$ cat src/rtl/stream_scheduler_if.sv
// Handshake bundle between the stream scheduler and its sources, filter and sink.
// The master modport is the scheduler side; the slave modport is the environment side.
interface stream_scheduler_if #(
  parameter int DWIDTH         = 16,
  parameter int NR_STREAMS     = 4,
  parameter int NR_STREAMS_LOG = 2
);
  logic [NR_STREAMS-1:0]        src_valid;
  logic [NR_STREAMS*DWIDTH-1:0] src_data;
  logic [NR_STREAMS-1:0]        src_ready;
  logic                         flt_req_in;
  logic                         flt_ack_in;
  logic [DWIDTH-1:0]            flt_data_in;
  logic                         flt_req_out;
  logic                         flt_ack_out;
  logic [DWIDTH-1:0]            flt_data_out;
  logic                         snk_valid;
  logic [DWIDTH-1:0]            snk_data;
  logic [NR_STREAMS_LOG-1:0]    snk_stream;
  logic                         snk_ready;

  modport master (
    input  src_valid, src_data, flt_req_in, flt_req_out, flt_data_out, snk_ready,
    output src_ready, flt_ack_in, flt_data_in, flt_ack_out, snk_valid, snk_data, snk_stream
  );

  modport slave (
    output src_valid, src_data, flt_req_in, flt_req_out, flt_data_out, snk_ready,
    input  src_ready, flt_ack_in, flt_data_in, flt_ack_out, snk_valid, snk_data, snk_stream
  );
endinterface

$ cat src/rtl/stream_scheduler.sv
// Feeds a shared multi-stream filter from per-stream sources in round-robin order and
// forwards each filter result to one sink tagged with its stream index.
module stream_scheduler #(
  parameter int DWIDTH         = 16,
  parameter int NR_STREAMS     = 4,
  parameter int NR_STREAMS_LOG = 2,
  parameter int CNT_WIDTH      = 16
) (
  input  logic                      clk,
  input  logic                      rst,
  stream_scheduler_if.master        bus,
  output logic [NR_STREAMS_LOG-1:0] cur_stream,
  output logic [CNT_WIDTH-1:0]      underrun_cnt
);

  typedef enum logic [1:0] {IDLE, IN_ACK, OUT_ACK, SNK_HOLD} state_e;

  state_e                    state_q, state_d;
  logic [NR_STREAMS_LOG-1:0] cur_stream_q, cur_stream_d;
  logic                      in_pending_q, in_pending_d;
  logic [CNT_WIDTH-1:0]      underrun_cnt_q, underrun_cnt_d;
  logic [NR_STREAMS-1:0]     src_ready_q, src_ready_d;
  logic                      flt_ack_in_q, flt_ack_in_d;
  logic [DWIDTH-1:0]         flt_data_in_q, flt_data_in_d;
  logic                      flt_ack_out_q, flt_ack_out_d;
  logic                      snk_valid_q, snk_valid_d;
  logic [DWIDTH-1:0]         snk_data_q, snk_data_d;
  logic [NR_STREAMS_LOG-1:0] snk_stream_q, snk_stream_d;

  logic              cur_valid;
  logic [DWIDTH-1:0] cur_sample;

  // Only the current stream's source is ever looked at, so no reordering is possible.
  always_comb begin
    cur_sample = '0;
    for (int i = 0; i < NR_STREAMS; i++) begin
      if (cur_stream_q == NR_STREAMS_LOG'(i)) cur_sample = bus.src_data[i*DWIDTH +: DWIDTH];
    end
  end

  assign cur_valid = bus.src_valid[cur_stream_q];

  always_comb begin
    // NOTE: every signal gets a default before the case so no path leaves it unassigned,
    // which would otherwise infer a latch.
    state_d        = state_q;
    cur_stream_d   = cur_stream_q;
    in_pending_d   = in_pending_q;
    underrun_cnt_d = underrun_cnt_q;
    src_ready_d    = '0;
    flt_ack_in_d   = 1'b0;
    flt_data_in_d  = '0;
    flt_ack_out_d  = 1'b0;
    snk_valid_d    = snk_valid_q;
    snk_data_d     = snk_data_q;
    snk_stream_d   = snk_stream_q;

    unique case (state_q)
      IDLE: begin
        // Output side wins; an input request waits while a sample is already in the filter.
        if (bus.flt_req_out && !snk_valid_q) begin
          state_d       = OUT_ACK;
          flt_ack_out_d = 1'b1;
        end else if (!in_pending_q && bus.flt_req_in) begin
          if (cur_valid) begin
            state_d       = IN_ACK;
            flt_ack_in_d  = 1'b1;
            flt_data_in_d = cur_sample;
            src_ready_d   = NR_STREAMS'(1) << cur_stream_q;
          end else if (underrun_cnt_q != '1) begin
            underrun_cnt_d = underrun_cnt_q + CNT_WIDTH'(1);
          end
        end
      end
      IN_ACK: begin
        in_pending_d = 1'b1;
        state_d      = IDLE;
      end
      OUT_ACK: begin
        snk_valid_d  = 1'b1;
        snk_data_d   = bus.flt_data_out;
        snk_stream_d = cur_stream_q;
        in_pending_d = 1'b0;
        cur_stream_d = cur_stream_q + NR_STREAMS_LOG'(1);
        state_d      = SNK_HOLD;
      end
      SNK_HOLD: begin
        if (bus.snk_ready) begin
          snk_valid_d = 1'b0;
          state_d     = IDLE;
        end
      end
      default: state_d = IDLE;
    endcase
  end

  always_ff @(posedge clk) begin
    if (rst) begin
      state_q        <= IDLE;
      cur_stream_q   <= '0;
      in_pending_q   <= 1'b0;
      underrun_cnt_q <= '0;
      src_ready_q    <= '0;
      flt_ack_in_q   <= 1'b0;
      flt_data_in_q  <= '0;
      flt_ack_out_q  <= 1'b0;
      snk_valid_q    <= 1'b0;
      snk_data_q     <= '0;
      snk_stream_q   <= '0;
    end else begin
      // NOTE: non-blocking assignments so every flop samples the pre-edge value of the others.
      state_q        <= state_d;
      cur_stream_q   <= cur_stream_d;
      in_pending_q   <= in_pending_d;
      underrun_cnt_q <= underrun_cnt_d;
      src_ready_q    <= src_ready_d;
      flt_ack_in_q   <= flt_ack_in_d;
      flt_data_in_q  <= flt_data_in_d;
      flt_ack_out_q  <= flt_ack_out_d;
      snk_valid_q    <= snk_valid_d;
      snk_data_q     <= snk_data_d;
      snk_stream_q   <= snk_stream_d;
    end
  end

  assign bus.src_ready   = src_ready_q;
  assign bus.flt_ack_in  = flt_ack_in_q;
  assign bus.flt_data_in = flt_data_in_q;
  assign bus.flt_ack_out = flt_ack_out_q;
  assign bus.snk_valid   = snk_valid_q;
  assign bus.snk_data    = snk_data_q;
  assign bus.snk_stream  = snk_stream_q;
  assign cur_stream      = cur_stream_q;
  assign underrun_cnt    = underrun_cnt_q;

endmodule

$ cat src/flat_wrapper.sv
// flat-port wrapper written by rule: the top's interface ports become plain ports
module stream_scheduler_flat 
#(
  parameter int DWIDTH         = 16,
  parameter int NR_STREAMS     = 4,
  parameter int NR_STREAMS_LOG = 2,
  parameter int CNT_WIDTH      = 16
)
  (clk, rst, cur_stream, underrun_cnt, bus_src_valid, bus_src_data, bus_flt_req_in, bus_flt_req_out, bus_flt_data_out, bus_snk_ready, bus_src_ready, bus_flt_ack_in, bus_flt_data_in, bus_flt_ack_out, bus_snk_valid, bus_snk_data, bus_snk_stream);
  stream_scheduler_if #(.DWIDTH(DWIDTH), .NR_STREAMS(NR_STREAMS), .NR_STREAMS_LOG(NR_STREAMS_LOG)) bus_i ();
  input  logic clk;
  input  logic rst;
  output logic [NR_STREAMS_LOG-1:0] cur_stream;
  output logic [CNT_WIDTH-1:0] underrun_cnt;
  input wire logic [$bits(bus_i.src_valid)-1:0] bus_src_valid;
  input wire logic [$bits(bus_i.src_data)-1:0] bus_src_data;
  input wire logic [$bits(bus_i.flt_req_in)-1:0] bus_flt_req_in;
  input wire logic [$bits(bus_i.flt_req_out)-1:0] bus_flt_req_out;
  input wire logic [$bits(bus_i.flt_data_out)-1:0] bus_flt_data_out;
  input wire logic [$bits(bus_i.snk_ready)-1:0] bus_snk_ready;
  output wire logic [$bits(bus_i.src_ready)-1:0] bus_src_ready;
  output wire logic [$bits(bus_i.flt_ack_in)-1:0] bus_flt_ack_in;
  output wire logic [$bits(bus_i.flt_data_in)-1:0] bus_flt_data_in;
  output wire logic [$bits(bus_i.flt_ack_out)-1:0] bus_flt_ack_out;
  output wire logic [$bits(bus_i.snk_valid)-1:0] bus_snk_valid;
  output wire logic [$bits(bus_i.snk_data)-1:0] bus_snk_data;
  output wire logic [$bits(bus_i.snk_stream)-1:0] bus_snk_stream;
  assign bus_i.src_valid = bus_src_valid;
  assign bus_i.src_data = bus_src_data;
  assign bus_i.flt_req_in = bus_flt_req_in;
  assign bus_i.flt_req_out = bus_flt_req_out;
  assign bus_i.flt_data_out = bus_flt_data_out;
  assign bus_i.snk_ready = bus_snk_ready;
  assign bus_src_ready = bus_i.src_ready;
  assign bus_flt_ack_in = bus_i.flt_ack_in;
  assign bus_flt_data_in = bus_i.flt_data_in;
  assign bus_flt_ack_out = bus_i.flt_ack_out;
  assign bus_snk_valid = bus_i.snk_valid;
  assign bus_snk_data = bus_i.snk_data;
  assign bus_snk_stream = bus_i.snk_stream;
  stream_scheduler #(.DWIDTH(DWIDTH), .NR_STREAMS(NR_STREAMS), .NR_STREAMS_LOG(NR_STREAMS_LOG), .CNT_WIDTH(CNT_WIDTH)) u_core (.clk(clk), .rst(rst), .bus(bus_i), .cur_stream(cur_stream), .underrun_cnt(underrun_cnt));
endmodule
$ cat config.mk
export PLATFORM = ihp-sg13g2
export DESIGN_NAME = stream_scheduler_flat
export DESIGN_NICKNAME = d
export VERILOG_FILES = /design/src/rtl/stream_scheduler_if.sv /design/src/rtl/stream_scheduler.sv /design/src/flat_wrapper.sv
export SDC_FILE = /design/constraint.sdc
export NUM_CORES = 1
export LEC_CHECK = 0
export BUFFER_PORTS_ARGS = -buffer_cell sg13g2_buf_4
export CAP_MARGIN = 20
export CELL_PAD_IN_SITES_DETAIL_PLACEMENT = 0
export CELL_PAD_IN_SITES_GLOBAL_PLACEMENT = 1
export CORE_MARGIN = 17
export CORE_UTILIZATION = 40
export CTS_CLUSTER_DIAMETER = 100
export CTS_CLUSTER_SIZE = 4
export DETAILED_ROUTE_END_ITERATION = 12
export PLACE_DENSITY = 0.92
export SETUP_SLACK_MARGIN = 0.2
export SLEW_MARGIN = 10
export SYNTH_ARGS = -nofsm -noshare
export SYNTH_HDL_FRONTEND = slang
export SYNTH_SLANG_ARGS = --single-unit
$ cat constraint.sdc
create_clock -name clk -period 3.2 [get_ports clk]
set_clock_uncertainty 0.1 [all_clocks]
set_input_delay 0.16 -clock clk [delete_from_list [all_inputs] [get_ports clk]]
set_output_delay 0.16 -clock clk [all_outputs]
set_load 0.01 [all_outputs]
==> results of run 1 <==
[stage by stage]
step                       util  hold WS (ns)
after floorplan               -         0.166
after global placement    0.610         0.188
after detailed placement  0.610         0.197
after CTS                 0.663        0.0492
after global routing      0.663        0.0443
final                     0.663        0.0616
[logic make-up (layout without fill, tap and decap cells)]
family,count (synthesis),count (layout),synth area share
XOR/XNOR,2,2,0.00521
buffers and inverters,33,220,0.0427
AND/OR/NAND/NOR,129,129,0.205
multiplexers,25,25,0.142
AO/OA/AOI/OAI,34,34,0.0583
other,1,62,0.00130
flip-flops,62,62,0.545
[sequential cells by signal (all words and copies together) (netlist names)]
name                    count
u_core.bus.flt_ack_in       1
u_core.cur_stream           2
u_core.bus.flt_data_in     16
u_core.bus.snk_valid        1
u_core.underrun_cnt        16
u_core.state_q              2
u_core.in_pending_q         1
u_core.bus.src_ready        4
u_core.bus.snk_stream       2
u_core.bus.flt_ack_out      1
u_core.bus.snk_data        16
[power groups by stage]
stage	Combinational [uW]	Clock (uW)	Sequential (uW)
after floorplan	139	0	1120
after global placement	258	0	1120
after detailed placement	261	0	1120
after CTS	276	603	1110
after global routing	299	638	1110
final	277	588	1110
[cells in the final DEF, fill, tap and decap left out]
cell / instances
buf_8: 16
nand2_1: 42
nand4_1: 6
nor2b_1: 8
nor2_1: 19
nor3_1: 12
and4_1: 1
or4_1: 3
nand3_1: 4
nor4_1: 9
nor3_2: 1
dfrbpq_1: 62
inv_1: 17
buf_1: 20
mux4_1: 17
or3_1: 1
or2_1: 2
and2_1: 17
a21oi_1: 26
dlygate4sd3_1: 18
nor4_2: 1
tiehi: 62
xnor2_1: 2
a221oi_1: 3
buf_4: 148
nand2b_1: 1
o21ai_1: 5
nand3b_1: 1
mux2_1: 8
and3_1: 1
inv_2: 1
[per-layer routing]
metal	global-route usage	wire, um	vias up
Metal5	0	0	-
Metal4	0.00276	303	0
Metal2	0.232	8240	1216
Metal3	0.112	5280	38
Metal1	-	-	1504
[critical path, cell delays in order (launching register included)]
cell and delay, ns:
dfrbpq_1 0.20, buf_1 0.21, buf_1 0.33, buf_1 0.36
mux4_1 0.32, and2_1 0.09
[worst paths after layout]
kind | slack, ns | startpoint | cells after the start | to
setup / recovery | 1.48 | u_core.cur_stream[0] | 5 | u_core.bus.flt_data_in[6]
setup reg to reg | 1.48 | u_core.cur_stream[0] | 5 | u_core.bus.flt_data_in[6]
hold / removal | 0.06 | bus_flt_req_in | 4 | u_core.state_q[0]
hold reg to reg | 0.20 | u_core.bus.snk_data[0] | 2 | u_core.bus.snk_data[0]
[area by class of cell]
cell class / instances / area, um^2 / share of cell area
sequential: 62 / 3040 / 0.344
multi-input combinational: 190 / 2290 / 0.259
tie: 62 / 450 / 0.0509
timing repair buffer: 185 / 2570 / 0.291
clock buffer: 17 / 392 / 0.0443
inverter: 16 / 88.9 / 0.0101
clock inverter: 2 / 10.9 / 0.00123
==> qor.txt, run 1 <==
clock root buffer -> buf_4
Final Max Tran Viols -> 0
PnR worst setup slack -> 1.48 ns
arrival time worst endpoint -> 1.83 ns
Period Utilization, post-route -> 0.538
DP Wirelength -> 11,300 um
initial antenna violation count -> 0
CP max FO -> 8
part of the power in registers -> 0.562
Sw Share -> 0.168
PortBufs -> 147
Design Power -> 1970 uW
critical path type -> register to register
total CTS buffers -> 17
Cells after Synth -> 286
Post-CTS Setup Bufs -> 0
Hold Violations, Final -> 0
diode count -> 0
status -> complete, but fails checks
vias in the first global route -> 2,949
Synth Cell Area -> 5570 um^2
Routed WL -> 13,800 um
Final Net Count -> 623
CORE AREA -> 13,300 um^2
CTS tree -> done
commonest cells in the netlist -> dfrbpq_1 (62), nand2_1 (42), a21oi_1 (26)
final instance area -> 8840 um^2
peak supply drop -> 3.78 mV
critical path endpoint category -> register
Slew @ Worst Pin -> 0.369 ns
tap cells -> 0
Inst Count DP -> 497
setup TNS -> 0 ns
DRC -> 0
NetSw -> 332 uW
CTS resizes -> 0
Clk pwr share -> 0.298
largest net degree at the start of global routing -> 17
top post-synthesis cells by area -> dfrbpq_1 (55%), mux4_1 (12%), nand2_1 (5.5%)
Fill cells -> 633
gp weighted congestion -> 0.571
global-route wire length before repair -> 21,200 um
die width -> 152 um
count of non-filler cells in the finished layout -> 534
Cell variety after synth -> 31
PD cells -> 223 nW/um^2
vias -> 2,758
crit start category -> register
Max-cap violations -> 0
total track usage -> 0.0827
highest clock rate -> 581 MHz
# clock sinks -> 62
leakage -> 0.356 uW
H-tree lvl count -> 4
Final setup viols -> 0
post-synthesis area per instance -> 19.5 um^2
Worst Hold Class -> input port to register
violated checks -> fanout limit
post-synthesis register bit count -> 62
initial core utilization -> 0.418
YS warnings -> 1
Rel. slew slack -> 0.853
initial drt markers -> 149
Yosys top cell area share -> 0.545
Ports -> 148
dpl cell area -> 8140 um^2
# rows -> 30
RSZ-0062 raised after global routing -> no
share of cells above drive strength 1 -> 0.313
Clock Latency Late Sink -> 0.32 ns
Syn-to-layout area delta -> 58.7%
Combinational Power Share -> 0.140
Synth area leader -> dfrbpq_1
pre-CTS setup slack -> 1.49 ns
Critical Path RT -> 3.31 ns
Clock transition at path regs -> 0.03 ns
register area share after synthesis -> 0.545
post-route ant nets -> 0
Most used DFF post-synth -> dfrbpq_1
Die Span Y -> 152 um
Avg Vias per Cell -> 5.16
internal power -> 1640 uW
First-pass DRT Iterations -> 4
Die Area -> 23,100 um^2
min cycle time layout -> 1.72 ns
Max clock buf depth -> 2
# hold bufs at CTS -> 18
most frequent cell after synthesis -> dfrbpq_1
WL per Instance -> 25.9 um
max-fanout violation count -> 1
GRT overflow -> 0
(Power assumes the default switching activity.)
==> run 2, diff against run 1 <==
CORE_UTILIZATION = 38   (was 40)
PLACE_DENSITY = 0.89   (was 0.92)
clock period = 1.6 ns   (was 3.2 ns; I/O delays follow)
==> run 2 against run 1 <==
The run still ends with fanout limit unresolved. First-iteration DRC count up 24%. Via count rose by 17%. Final cell count is 16% higher. Register-to-register slack lost 1.2 ns. Design area is 14% higher. Fmax grew 28%. Global-route usage up 1.1 points. Die area rose by 4.1%. Hold slack got worse by 0.037 ns. Highest routed layer unchanged.
==> qor.txt, run 2 (synthesis gave the netlist of run 1 again) <==
RSZ-0062 raised after global routing -> yes
diode count -> 0
Final Net Count -> 697
r2r startpoint -> u_core.cur_stream[0]
arrival time worst endpoint -> 1.43 ns
Max clock buf depth -> 2
crit start category -> register
Routed WL -> 16,700 um
Clock transition at path regs -> 0.03 ns
GRT overflow -> 0
Avg Vias per Cell -> 5.20
WHS -> 0.0241 ns
# rows -> 31
Clock Latency Late Sink -> 0.32 ns
DRC -> 0
GRT busiest layer -> Metal2
largest net degree at the start of global routing -> 17
RR Endpoint -> u_core.underrun_cnt[13]
Max stage delay on crit path -> 0.24 ns
CTS tree -> done
count of non-filler cells in the finished layout -> 621
CP max FO -> 6
H-tree lvl count -> 4
Fill cells -> 615
Ports -> 148
CP dominant cell by count -> buf_2
CP Launch Point -> u_core.cur_stream[0]
CP Cell Sequence -> mux4_1 -> buf_2 -> nor4_2 -> buf_2 -> nand4_1 -> a221oi_1
initial drt markers -> 185
hold_sp -> bus_src_data[45]
post-route ant nets -> 0
hold path endpoint -> u_core.bus.flt_data_in[13]
Die Span Y -> 155 um
Inst Count DP -> 506
Worst Hold Class -> input port to register
Crit-path slowest cell -> mux4_1
# clock sinks -> 62
Critical Path RT -> 1.68 ns
Final setup viols -> 0
highest clock rate -> 742 MHz
Final Max Tran Viols -> 0
global-route wire length before repair -> 24,600 um
initial antenna violation count -> 0
WL per Instance -> 26.9 um
Hold Violations, Final -> 0
Rel. slew slack -> 0.863
First-pass DRT Iterations -> 4
most frequent cells in the layout -> buf_4 (148), dlygate4sd3_1 (78), tiehi (62)
DP Wirelength -> 11,300 um
violated checks -> fanout limit
peak supply drop -> 7.44 mV
vias in the first global route -> 3,358
total CTS buffers -> 17
hold path depth -> 3
total track usage -> 0.0939
min cycle time layout -> 1.35 ns
PD cells -> 417 nW/um^2
PortBufs -> 147
FF-to-FF path depth -> 6
Slew @ Worst Pin -> 0.344 ns
Period Utilization, post-route -> 0.842
vias -> 3,228
max-fanout violation count -> 1
critical path type -> register to register
status -> complete, but fails checks
Max-cap violations -> 0
share of cells above drive strength 1 -> 0.291
critical path endpoint category -> register
crit path buf inv count -> 2
Crit path max-delay family -> simple AND/OR/NAND/NOR gates
commonest non-fill, non-tap cell in the layout -> buf_4
clock root buffer -> buf_4
tap cells -> 0
Metal3 Use GR -> 0.120
Metal4 Use GR -> 0.00798
initial core utilization -> 0.394
die width -> 155 um
gp weighted congestion -> 0.544
Die Area -> 24,000 um^2
leakage -> 0.349 uW
Syn-to-layout area delta -> 81.6%
Metal2 usage -> 0.266
Worst R2R Setup Slack -> 0.25 ns
setup TNS -> 0 ns
CORE AREA -> 14,100 um^2
==> run 2: cell types whose count changed in the layout (fill, tap and decap cells not counted), sizes merged <==
cell | previous run | this run
buf | 184 | 211
dlygate4sd3 | 18 | 78
==> run 2: repair_timing <==
item                                    CTS  global route
endpoints found under the hold margin    42             1
endpoints found under the setup margin    8            13
setup buffers                             3             2
gates resized for setup                   2             5
hold buffers                             76             2
cloned                                    0             0
pin swaps                                 1             1
==> run 2: worst max-delay path by stage <==
stage / endpoint / slack (ns) / cells past startpoint
2_1_floorplan: u_core.underrun_cnt[14] / 0.21 / 6
3_3_place_gp: u_core.underrun_cnt[9] / 0.20 / 4
3_5_place_dp: u_core.underrun_cnt[9] / 0.18 / 4
4_1_cts: u_core.underrun_cnt[9] / 0.17 / 4
5_1_grt: u_core.underrun_cnt[13] / 0.18 / 6
6_report: u_core.underrun_cnt[13] / 0.25 / 6
==> run 2: worst min-delay path: stages <==
cell and delay (ns):
buf_4 0.06, mux4_1 0.19, and2_1 0.09
==> run 2: routing by layer <==
layer	wire [um]	up-vias	share of wire
Metal5	0	-	0
Metal4	763	0	0.046
Metal3	5830	92	0.35
Metal2	10100	1475	0.60
Metal1	-	1661	-
==> run 2: layout make-up <==
type	count	area [um^2]	area share
clock buffer	30	486	0.0481
clock inverter	2	10.9	0.00108
inverter	16	88.9	0.00879
multi-input combinational	190	2360	0.233
sequential	62	3040	0.301
tie	62	450	0.0445
timing repair buffer	259	3680	0.364
==> run 2: metrics by stage <==
stage	worst slack [ns]	utilization	total power (uW)	instance area, um^2
after global placement	0.197	0.586	2760	8270
after CTS	0.166	0.711	4200	10000
after detailed placement	0.180	0.586	2770	8270
final	0.252	0.716	4210	10100
after floorplan	0.210	-	2520	6070
after global routing	0.180	0.716	4360	10100
==> run 2: where the power goes <==
part / switching [uW] / internal, uW
Clock: 470 / 846
Sequential: 29.8 / 2190
Combinational: 250 / 429
==> run 3, diff against run 2 <==
clock period = 1.29 ns   (was 1.6 ns; I/O delays follow)
==> run 3 against run 2 <==
The flow finishes with violations (fanout limit, setup timing). Fmax rose by 1.5%. Clock power rose by 26%. Register-to-register slack got worse by 0.29 ns. Combinational power rose by 47%. Sequential power rose by 24%. Critical path type unchanged. Critical endpoint unchanged. Largest power group unchanged.
==> qor.txt, run 3 (synthesis gave the netlist of run 1 again) <==
status -> complete, but fails checks
violated checks -> fanout limit, setup timing
internal power -> 4370 uW
most frequent cells in the layout -> buf_4 (152), dlygate4sd3_1 (82), tiehi (62)
NetSw -> 1030 uW
initial drt markers -> 343
peak supply drop -> 6.54 mV
Clock transition at path regs -> 0.03 ns
min cycle time layout -> 1.33 ns
wl on Metal2 -> 12,100 um
vias -> 3,661
gp weighted congestion -> 0.552
Crit path max-delay family -> multiplexers
Combinational Power Share -> 0.185
max layer used -> Metal5
H-tree lvl count -> 4
Hold Violations, Final -> 0
Syn-to-layout area delta -> 91.7%
highest clock rate -> 753 MHz
total track usage -> 0.107
largest net degree at the start of global routing -> 17
critical path type -> register to register
CP Cell Sequence -> mux4_1 -> buf_2 -> nor4_2 -> buf_1 -> nand4_1 -> a221oi_1
total CTS buffers -> 17
arrival time worst endpoint -> 1.41 ns
part of the power in registers -> 0.508
PD cells -> 506 nW/um^2
core occupancy in the finished layout -> 0.756
vias in the first global route -> 3,691
die width -> 155 um
tap cells -> 0
Worst Hold Class -> input port to register
Ports -> 148
pre-CTS setup slack -> 0.00165 ns
crit path to -> u_core.underrun_cnt[13]
Fill cells -> 551
PortBufs -> 147
WL per Instance -> 30.7 um
# clock sinks -> 62
post-route ant nets -> 0
global-route wire length before repair -> 27,700 um
CP max FO -> 3
r2r startpoint -> u_core.cur_stream[0]
Worst R2R Setup Slack -> -0.04 ns
Max clock buf depth -> 2
Metal4 wire len -> 1850 um
Clock Latency Late Sink -> 0.34 ns
Max stage delay on crit path -> 0.26 ns
hold path depth -> 4
Final setup viols -> 10
GRT overflow -> 0
Rel. slew slack -> 0.907
share of cells above drive strength 1 -> 0.328
clock root buffer -> buf_4
max-fanout violation count -> 1
setup TNS -> -0.179 ns
Clk pwr share -> 0.307
dpl cell area -> 8440 um^2
Final Max Tran Viols -> 0
wire length on Metal3 -> 6190 um
Period Utilization, post-route -> 1.03
DP Wirelength -> 11,600 um
Slew @ Worst Pin -> 0.234 ns
Final Net Count -> 734
FF-to-FF path depth -> 6
Critical Path RT -> 1.38 ns
Crit-path slowest cell -> mux4_1
# rows -> 31
crit start category -> register
CORE AREA -> 14,100 um^2
CP Launch Point -> u_core.cur_stream[0]
Design Power -> 5410 uW
RSZ-0062 raised after global routing -> yes
initial core utilization -> 0.394
final instance area -> 10,700 um^2
commonest non-fill, non-tap cell in the layout -> buf_4
Crit. path cell count -> 6
DRC -> 0
RR Endpoint -> u_core.underrun_cnt[13]
diode count -> 0
crit path buf inv count -> 2
Sw Share -> 0.191
First-pass DRT Iterations -> 4
Routed WL -> 20,200 um
leakage -> 0.332 uW
PnR worst setup slack -> -0.0377 ns
Die Area -> 24,000 um^2
CTS tree -> done
Avg Vias per Cell -> 5.56
initial antenna violation count -> 0
Max-cap violations -> 0
Die Span Y -> 155 um
critical path endpoint category -> register
==> run 3: through the flow <==
| step | instances | hold WS, ns |
|---|---|---|
| after floorplan | 347 | 0.0703 |
| after global placement | 526 | 0.129 |
| after detailed placement | 526 | 0.138 |
| after CTS | 651 | -0.0187 |
| after global routing | 658 | 0.0268 |
| final | 658 | 0.0258 |
==> run 3: repair_timing <==
action                     4_1_cts  5_1_grt
hold endpoints to repair        45        0
setup buffers                   11        7
setup endpoints to repair       46       57
hold buffers                    82        0
cloned                           0        0
pin swaps                        7        8
gates resized for setup         24       25
==> run 3: routing by layer <==
layer | global-route usage | up-vias
Metal1 | - | 1741
Metal2 | 0.316 | 1727
Metal3 | 0.123 | 189
Metal4 | 0.0146 | 4
Metal5 | 0 | -
==> run 3: layout make-up <==
| cell class | count | area [um^2] | area share |
|---|---|---|---|
| flip-flops and latches | 62 | 3040 | 0.285 |
| inverters | 16 | 92.5 | 0.00867 |
| repair buffers | 296 | 4150 | 0.389 |
| clock buffers | 30 | 486 | 0.0456 |
| tie cells | 62 | 450 | 0.0422 |
| clock inverters | 2 | 10.9 | 0.00102 |
| multi-input cells | 190 | 2450 | 0.229 |
==> run 3: power groups by stage <==
stage | Clock, uW | Combinational (uW) | Sequential, uW
after floorplan | 0 | 351 | 2780
after global placement | 0 | 670 | 2770
after detailed placement | 0 | 678 | 2770
after CTS | 1660 | 880 | 2740
after global routing | 1770 | 1050 | 2750
final | 1660 | 998 | 2750
==> run 3: worst register-to-register path, stage by stage (launching register included) <==
cell and delay [ns]:
dfrbpq_2 0.20, mux4_1 0.26, buf_2 0.10, nor4_2 0.12
buf_1 0.11, nand4_1 0.12, a221oi_1 0.17
==> run 3: worst min path at each step <==
stage                         start                       to  slack (ns)
6_report            bus_flt_req_out   u_core.bus.flt_ack_out        0.03
5_1_grt             bus_flt_req_out   u_core.bus.flt_ack_out        0.03
4_1_cts              bus_flt_req_in        u_core.state_q[0]       -0.02
3_5_place_dp   bus_flt_data_out[12]  u_core.bus.snk_data[12]        0.14
3_3_place_gp                    rst   u_core.underrun_cnt[7]        0.13
2_1_floorplan   bus_flt_data_out[0]   u_core.bus.snk_data[0]        0.07
